<file path="config.mk">
export PLATFORM = asap7
export DESIGN_NAME = stream_mux_rr
export DESIGN_NICKNAME = d
export VERILOG_FILES = /design/src/rtl/stream_mux_rr_pkg.sv /design/src/rtl/stream_rr_arb.sv /design/src/rtl/stream_mux_rr.sv
export SDC_FILE = /design/constraint.sdc
export NUM_CORES = 1
export LEC_CHECK = 0
export BUFFER_PORTS_ARGS = -buffer_cell BUFx2_ASAP7_75t_R
export CELL_PAD_IN_SITES_DETAIL_PLACEMENT = 2
export CELL_PAD_IN_SITES_GLOBAL_PLACEMENT = 2
export CORE_MARGIN = 1.2
export CORE_UTILIZATION = 29
export CORNER = TC
export DETAILED_ROUTE_END_ITERATION = 16
export MAX_ROUTING_LAYER = M5
export PLACE_DENSITY = 0.94
export RECOVER_POWER = 50
export SLEW_MARGIN = 20
export SYNTH_ARGS = -nofsm -noshare
export SYNTH_HDL_FRONTEND = slang
export SYNTH_HIERARCHICAL = 1
export SYNTH_MINIMUM_KEEP_SIZE = 0
export SYNTH_SLANG_ARGS = --single-unit
export TNS_END_PERCENT = 10
</file>
<file path="constraint.sdc">
# times in ps, capacitances in fF
create_clock -name clk -period 520 [get_ports clk]
set_input_delay 26 -clock clk [delete_from_list [all_inputs] [get_ports clk]]
set_output_delay 26 -clock clk [all_outputs]
set_load 0.5 [all_outputs]
</file>
<file path="src/rtl/stream_mux_rr_pkg.sv">
// Shared constants for the stream_mux_rr slice: the arbitration mode encoding.
package stream_mux_rr_pkg;

  localparam logic MODE_FIXED = 1'b0;
  localparam logic MODE_RR    = 1'b1;

endpackage

</file>
<file path="src/rtl/stream_rr_arb.sv">
// Grant selection for stream_mux_rr: explicit select or rotating-priority search
// starting just after the last granted channel (ptr_reg).
module stream_rr_arb
  import stream_mux_rr_pkg::*;
#(
  parameter int N_CH  = 8,
  parameter int SEL_W = $clog2(N_CH)
) (
  input  logic             clk,
  input  logic             rst,
  input  logic             mode,
  input  logic [SEL_W-1:0] sel,
  input  logic [N_CH-1:0]  req,
  input  logic             update,
  output logic             grant_valid,
  output logic [SEL_W-1:0] grant_idx
);

  localparam int             PAD_W = 1 << SEL_W;
  localparam logic [SEL_W:0] N_EXT = (SEL_W+1)'(N_CH);

  logic [SEL_W-1:0] ptr_reg;
  logic [SEL_W-1:0] ptr_next;
  logic [SEL_W-1:0] cand_idx [N_CH];
  logic [N_CH-1:0]  cand_hit;
  logic [PAD_W-1:0] req_pad;
  logic             rr_valid;
  logic [SEL_W-1:0] rr_idx;
  logic             fixed_valid;

  // Padding to a power of two lets an out-of-range select read a zero request.
  always_comb begin
    req_pad = '0;
    req_pad[N_CH-1:0] = req;
  end

  assign fixed_valid = req_pad[sel];

  // Candidate gi is the channel (gi+1) places after ptr_reg, wrapped modulo N_CH.
  generate
    for (genvar gi = 0; gi < N_CH; gi++) begin : g_cand
      localparam logic [SEL_W:0] OFF = (SEL_W+1)'(gi + 1);
      logic [SEL_W:0] sum;
      assign sum          = {1'b0, ptr_reg} + OFF;
      assign cand_idx[gi] = (sum >= N_EXT) ? SEL_W'(sum - N_EXT) : sum[SEL_W-1:0];
      assign cand_hit[gi] = req_pad[cand_idx[gi]];
    end
  endgenerate

  // Nearest candidate wins, so scan from the far end and let closer hits overwrite.
  always_comb begin
    rr_valid = 1'b0;
    rr_idx   = '0;
    for (int k = N_CH - 1; k >= 0; k--) begin
      if (cand_hit[k]) begin
        rr_valid = 1'b1;
        rr_idx   = cand_idx[k];
      end
    end
  end

  always_comb begin
    if (mode == MODE_RR) begin
      grant_valid = rr_valid;
      grant_idx   = rr_idx;
    end else begin
      grant_valid = fixed_valid;
      grant_idx   = sel;
    end
  end

  assign ptr_next = update ? grant_idx : ptr_reg;

  always_ff @(posedge clk) begin
    if (rst) begin
      ptr_reg <= SEL_W'(N_CH - 1);
    end else begin
      ptr_reg <= ptr_next;
    end
  end

endmodule

</file>
<file path="src/rtl/stream_mux_rr.sv">
// Registered N-channel valid/ready stream multiplexer with fixed-select or
// round-robin arbitration and a one-entry output register.
module stream_mux_rr
  import stream_mux_rr_pkg::*;
#(
  parameter int N_CH   = 8,
  parameter int DATA_W = 8,
  parameter int SEL_W  = $clog2(N_CH)
) (
  input  logic                   clk,
  input  logic                   rst,
  input  logic                   mode,
  input  logic [SEL_W-1:0]       sel,
  input  logic [N_CH*DATA_W-1:0] in_data,
  input  logic [N_CH-1:0]        in_valid,
  output logic [N_CH-1:0]        in_ready,
  output logic [DATA_W-1:0]      out_data,
  output logic [SEL_W-1:0]       out_ch,
  output logic                   out_valid,
  input  logic                   out_ready
);

  logic              load_en;
  logic              accept;
  logic              grant_valid;
  logic [SEL_W-1:0]  grant_idx;
  logic [DATA_W-1:0] chan_data [N_CH];
  logic [DATA_W-1:0] data_reg;
  logic [DATA_W-1:0] data_next;
  logic [SEL_W-1:0]  ch_reg;
  logic [SEL_W-1:0]  ch_next;
  logic              valid_reg;
  logic              valid_next;

  stream_rr_arb #(
    .N_CH  (N_CH),
    .SEL_W (SEL_W)
  ) u_arb (
    .clk         (clk),
    .rst         (rst),
    .mode        (mode),
    .sel         (sel),
    .req         (in_valid),
    .update      (accept),
    .grant_valid (grant_valid),
    .grant_idx   (grant_idx)
  );

  // The register can take a beat when empty or when its current beat leaves this edge.
  assign load_en = !valid_reg || out_ready;
  assign accept  = !rst && load_en && grant_valid;

  generate
    for (genvar gi = 0; gi < N_CH; gi++) begin : g_chan
      assign chan_data[gi] = in_data[gi*DATA_W +: DATA_W];
      assign in_ready[gi]  = accept && (grant_idx == SEL_W'(gi));
    end
  endgenerate

  always_comb begin
    data_next  = data_reg;
    ch_next    = ch_reg;
    valid_next = valid_reg;
    if (accept) begin
      data_next = '0;
      for (int i = 0; i < N_CH; i++) begin
        if (grant_idx == SEL_W'(i)) begin
          data_next = chan_data[i];
        end
      end
      ch_next    = grant_idx;
      valid_next = 1'b1;
    end else if (out_ready) begin
      valid_next = 1'b0;
    end
  end

  always_ff @(posedge clk) begin
    if (rst) begin
      data_reg  <= '0;
      ch_reg    <= '0;
      valid_reg <= 1'b0;
    end else begin
      data_reg  <= data_next;
      ch_reg    <= ch_next;
      valid_reg <= valid_next;
    end
  end

  assign out_data  = data_reg;
  assign out_ch    = ch_reg;
  assign out_valid = valid_reg;

endmodule

</file>
# Word-level counts from Yosys, hierarchy flattened
# Index checks and enable logic that the tools add are counted.
# op_classes
add_sub_neg	16
reduce_logical	15
eq_ne	7
muxes	54
n_lt_le_gt_ge	17
# op_table
op	n
2-to-1 mux 8 bit	8
2-to-1 mux 3 bit	17
less-than comparator 3 x 4 -> 1 bit, second input constant	9
>= comparator 4 bit, second input constant	8
binary-select mux 1 bit (select 3 bit)	9
subtractor 3 x 1 -> 3 bit, second input constant	8
2-to-1 mux 1 bit	20
adder 3 x 3 -> 4 bit, second input constant	4
equality test 3 bit, second input constant	4
logical AND 1 bit	10
adder 3 x 2 -> 4 bit, second input constant	2
equality test 3 x 2 -> 1 bit, second input constant	2
adder 3 x 1 -> 4 bit, second input constant	1
adder 3 x 4 -> 4 bit, second input constant	1
equality test 3 x 1 -> 1 bit, second input constant	1
zero test 3 bit	1
zero test 1 bit	2
nonzero test 2 bit	1
logical OR 1 bit	1
# totals
word_cells	113
in_bits	79
register_bits	15

# Longest topological paths before layout
# logic_depth
word_depth	23
depth_mapped	16
ltp_nobuf	13

# Hierarchy
# Netlist, hierarchy kept.
# modules_own_cells
mod	n_inst	cells_per_inst	area_each_um2	seq_area_each_um2
stream_mux_rr	1	147	16.869	3.499
stream_rr_arb	1	150	15.353	0.875

# Worst setup path after synthesis
# No wires, ideal clock.
# synth_timing
kind	register to register
startpoint	register u_arb.ptr_reg[0]
endpoint	register data_reg[1], in the netlist out_data[1]
arrival_time_ps	463.3
stages_incl_launch_ff	16
n_path_buf	4
setup_slack_ps	36.5
cell_sequence	DFFHQNx1 BUFx12f AND2x2 XNOR2x2 OR3x1 AND2x2 AO33x2 NOR2x1 OA211x2 AO22x1 BUFx6f BUFx4f BUFx2 AND3x1 OA21x2 OA211x2
# synth_between
elab_chain_len	23
elab_cells_between_ends	83
# synth_lines
element	line	text
from (decl)	stream_rr_arb.sv:22	logic [SEL_W-1:0] ptr_reg;
from (signal assigned)	stream_rr_arb.sv:76	ptr_reg <= SEL_W'(N_CH - 1);
from (signal assigned)	stream_rr_arb.sv:78	ptr_reg <= ptr_next;
adder 3 x 4 -> 4 bit	stream_rr_arb.sv:44	assign sum = {1'b0, ptr_reg} + OFF;
>= comparator 4 bit or subtractor 3 x 1 -> 3 bit (tied branches)	stream_rr_arb.sv:45	assign cand_idx[gi] = (sum >= N_EXT) ? SEL_W'(sum - N_EXT) : sum[SEL_W-1:0];
2-to-1 mux 3 bit	stream_rr_arb.sv:45	
binary-select mux 1 bit (select 3 bit)	stream_rr_arb.sv:46	assign cand_hit[gi] = req_pad[cand_idx[gi]];
2-to-1 mux 1 bit (not written as such)	stream_rr_arb.sv:46	
2-to-1 mux 3 bit (7 in a row)	stream_rr_arb.sv:55	if (cand_hit[k]) begin
2-to-1 mux 3 bit (*)	stream_rr_arb.sv:55	
2-to-1 mux 3 bit (*)	stream_rr_arb.sv:63	if (mode == MODE_RR) begin
named net grant_idx[1]	stream_mux_rr.sv:26	logic [SEL_W-1:0] grant_idx;
zero test 3 bit	stream_mux_rr.sv:67	if (grant_idx == SEL_W'(i)) begin
2-to-1 mux 8 bit (7 in a row)	stream_mux_rr.sv:67	
2-to-1 mux 8 bit (*)	stream_mux_rr.sv:67	
to (signal assigned)	stream_mux_rr.sv:84	data_reg <= data_next;
to (decl)	stream_mux_rr.sv:28	logic [DATA_W-1:0] data_reg;
# Mark *: on every way through the listed nets, which the timed path passes. The rest lies on a longest branch. The select of a mux whose other input is x is not followed.
# A chain may end at the register's enable or synchronous reset.

# Worst setup path after layout
# layout_timing
startpoint	register u_arb.ptr_reg[0]
endpoint	output port in_ready[2]
# layout_between
elab_chain_len	16
elab_cells_between_ends	69
# layout_lines
element	line	text
adder 3 x 4 -> 4 bit	stream_rr_arb.sv:44	
>= comparator 4 bit or subtractor 3 x 1 -> 3 bit (tied branches)	stream_rr_arb.sv:45	
2-to-1 mux 3 bit	stream_rr_arb.sv:45	
binary-select mux 1 bit (select 3 bit)	stream_rr_arb.sv:46	
2-to-1 mux 1 bit (not written as such)	stream_rr_arb.sv:46	
2-to-1 mux 3 bit (7 in a row)	stream_rr_arb.sv:55	
2-to-1 mux 3 bit (*)	stream_rr_arb.sv:55	
2-to-1 mux 3 bit (*)	stream_rr_arb.sv:63	
named net grant_idx[0]	stream_mux_rr.sv:26	
equality test 3 x 2 -> 1 bit (*)	stream_mux_rr.sv:56	assign in_ready[gi] = accept && (grant_idx == SEL_W'(gi));
logical AND 1 bit (*)	stream_mux_rr.sv:56	
to (decl)	stream_mux_rr.sv:16	output logic [N_CH-1:0] in_ready,
# Marks and branches as above.

==> flow_summary.json <==
{
  "status": "finished clean",
  "die_h_um": 12.9,
  "layout-drive-gt1-share_pct": 57.4,
  "clk_pin_slew_ps": 38,
  "start_util_pct": 30.0,
  "cts_tree": "done",
  "nets": 498,
  "cp_cell_sequence": "BUFx6f, AND2x4, AO21x2, AO22x2, OR4x1, OA211x2, AO221x1, AOI21x1, AO21x2, NOR2x2, BUFx6f, AND3x1, BUFx3",
  "timing.fmax_mhz": 1930,
  "ys_types": 36,
  "cts_sinks": 15,
  "drt_first_pass_iters": 4,
  "maxCapViolations": 0,
  "synth_seq_cells": 15,
  "die-area_um2": 167,
  "startpoint_type": "flip-flop",
  "routed_via_density": 7.31,
  "grt_pass1_vias": 3398,
  "ioPinCount": 99,
  "slew_violations": 0,
  "crit_type": "flip-flop to primary output",
  "slowest_stage": "DFFHQNx1",
  "vias": 3609,
  "synthCells": 297,
  "synth_area_per_cell_um2": 0.108,
  "antennaDiodeCount": 0,
  "drcViolationCount": 0,
  "worst_pin_slew_ps": 83.5,
  "path_delay_family": "compound AO/OA/AOI/OAI gates",
  "wl_per_cell_um": 2.73,
  "die_w_um": 12.9,
  "fillers": 724,
  "largest_reg_flops": 8,
  "dpl.hpwl_um": 1020,
  "finalSetupViolCount": 0,
  "final_cell_mix": "101 x BUFx2, 30 x INVx1, 28 x BUFx3",
  "gp_routability_congestion": 0.565,
  "drt_wl_total_um": 1350,
  "cp_num_buf_inv": 3,
  "cts_buffers": 3,
  "ant_nets": 0,
  "num_rows": 38,
  "slowest_delay_ps": 72,
  "place_area_um2": 40.9,
  "clock_path_buffers": 2,
  "ys.warnings.count": 33,
  "clockRootBuffer": "BUFx2",
  "rsz0062_at_grt": "yes",
  "worst_hold_path_type": "input port to flip-flop",
  "fin_crit_ps": 519,
  "grt_use_total_pct": 11.4,
  "seq_area_um2": 4.39,
  "syn_to_final_growth_pct": 37.3,
  "overflow": 0,
  "port_buffers": 98,
  "min_period_over_period_pct": 99.8,
  "cp_data_required_time_ps": 494,
  "design_area_um2": 44.2,
  "grt_max_degree": 16,
  "ir_worst_vdd_v": 0.00189,
  "grt_pass1_wl_um": 1860,
  "clock_skew_ps": 4.65,
  "power_leakage_nw": 38.9,
  "multi_input_area_um2": 24.9,
  "arrival_ps": 493,
  "p_per_area_nw_per_um2": 8340,
  "crit_path_end_kind": "primary output",
  "drt_iter0_drc": 84,
  "slew_headroom_pct": 73.9,
  "holdWs_ps": 5.33,
  "layout.cells.most_common": "BUFx2",
  "syn_nets": 376,
  "hold_viol_final": 0,
  "cts_max_level": 1,
  "clk_latency_ps": 48,
  "synthesis.area_um2": 32.2,
  "worstPathMaxFanout": 8,
  "yosysSeqAreaShare_pct": 13.6,
  "core_area_um2": 107
}
## path summary, 6_finish.rpt
check                                                   start                  endpoint  slack, ps  cells past startpoint
worst max-delay path            u_arb/ptr_reg[0]$_SDFFE_PP1P_               in_ready[2]          1                     13
worst min-delay path                                out_ready    out_valid$_SDFFE_PP0P_          5                      3
worst max register to register  u_arb/ptr_reg[0]$_SDFFE_PP1P_  out_data[4]$_SDFFE_PP0P_          4                     16
worst min register to register       out_data[3]$_SDFFE_PP0P_  out_data[3]$_SDFFE_PP0P_         59                      1
## report_power, final
group | switching (mW) | total, mW | internal, mW
combinational | 0.137 | 0.281 | 0.144
sequential | 0.00492 | 0.0490 | 0.0441
clock | 0.0144 | 0.0394 | 0.0250
## through the flow
stage	utilization, %	setup slack, ps	TNS [ps]	power [mW]	std cells
4_1_cts	39.7	-1.48	-3.50	0.343	481
2_1_floorplan	-	36.5	0	0.255	297
5_1_grt	41.2	-10.5	-75.7	0.381	494
3_5_place_dp	38.1	2.81	0	0.291	469
6_report	41.2	1.02	0	0.369	494
3_3_place_gp	38.1	16.7	0	0.285	469
## synthesized netlist by cell type
| cell type | count | area, um^2 |
|---|---|---|
| AND2x2 | 31 | 2.71 |
| AO22x2 | 3 | 0.437 |
| AO22x1 | 11 | 1.44 |
| INVx2 | 2 | 0.117 |
| BUFx6f | 4 | 0.583 |
| AO21x1 | 24 | 2.10 |
| OR4x1 | 3 | 0.306 |
| AO33x2 | 1 | 0.146 |
| OAI21x1 | 4 | 0.467 |
| XOR2x2 | 1 | 0.160 |
| DFFHQNx1 | 15 | 4.37 |
| AOI22x1 | 2 | 0.292 |
| INVx4 | 1 | 0.0875 |
| OAI22x1 | 1 | 0.146 |
| AOI211x1 | 3 | 0.525 |
| BUFx4f | 2 | 0.233 |
| OR2x2 | 8 | 0.700 |
| OR3x1 | 18 | 1.57 |
| AND3x2 | 1 | 0.102 |
| AOI221x1 | 1 | 0.204 |
| OA211x2 | 25 | 2.92 |
| AND2x4 | 3 | 0.437 |
| AO21x2 | 3 | 0.306 |
| AO221x1 | 13 | 1.90 |
| NOR2x2 | 1 | 0.146 |
| BUFx12f | 2 | 0.525 |
| NOR2x1 | 12 | 1.05 |
| AND3x1 | 15 | 1.31 |
| INVx1 | 32 | 1.40 |
| XNOR2x2 | 4 | 0.642 |
| BUFx2 | 7 | 0.510 |
| AO32x1 | 7 | 0.816 |
| NAND2x1 | 18 | 1.57 |
| AND4x1 | 4 | 0.408 |
| AOI21x1 | 3 | 0.350 |
| OA21x2 | 12 | 1.22 |
## kinds of logic (layout without fill, tap and decap cells)
kind of cell / count (synthesis) / count (layout) / share of synthesized area [%]
AO/OA/AOI/OAI: 113 / 113 / 41.2
XOR/XNOR: 5 / 5 / 2.49
buffers and inverters: 50 / 171 / 10.7
flip-flops: 15 / 15 / 13.6
AND/OR/NAND/NOR: 114 / 114 / 32.0
## final cells by class
| class | count | area share [%] |
|---|---|---|
| well taps | 76 | 5.01 |
| inverters | 35 | 3.86 |
| clock buffers | 4 | 1.48 |
| repair inverters | 1 | 0.198 |
| multi-input cells | 232 | 56.2 |
| flip-flops and latches | 15 | 9.92 |
| repair buffers | 131 | 23.3 |
## layer usage
metal | wire length (um) | share of wire [%] | vias to the layer above | track usage (%)
M1 | - | - | 1333 | -
M2 | 502 | 37 | 1999 | 18.7
M3 | 673 | 50 | 240 | 19.3
M4 | 135 | 10 | 37 | 2.81
M5 | 35 | 2.6 | 0 | 1.42
M6 | 0 | 0 | 0 | -
M7 | 0 | 0 | - | -
## timing repair
action,4_1_cts,5_1_grt
hold buffers,1,0
pin swaps,0,19
setup buffers,5,12
resized for setup,12,12
setup endpoints to repair,7,15
cloned,2,1
endpoints found under the hold margin,1,0
## worst reg2reg max path, stage by stage, from the launching register on
cell	delay, ps
DFFHQNx1	73
BUFx6f	30
NAND2x1	13
OA211x2	41
OR3x1	35
AND2x2	25
OA21x2	23
OR3x1	28
OA211x2	37
AO22x2	30
BUFx6f	22
BUFx6f	24
AND2x2	20
AO21x1	22
AO32x1	31
OR3x1	29
OA211x2	31
(Power assumes the default switching activity.)
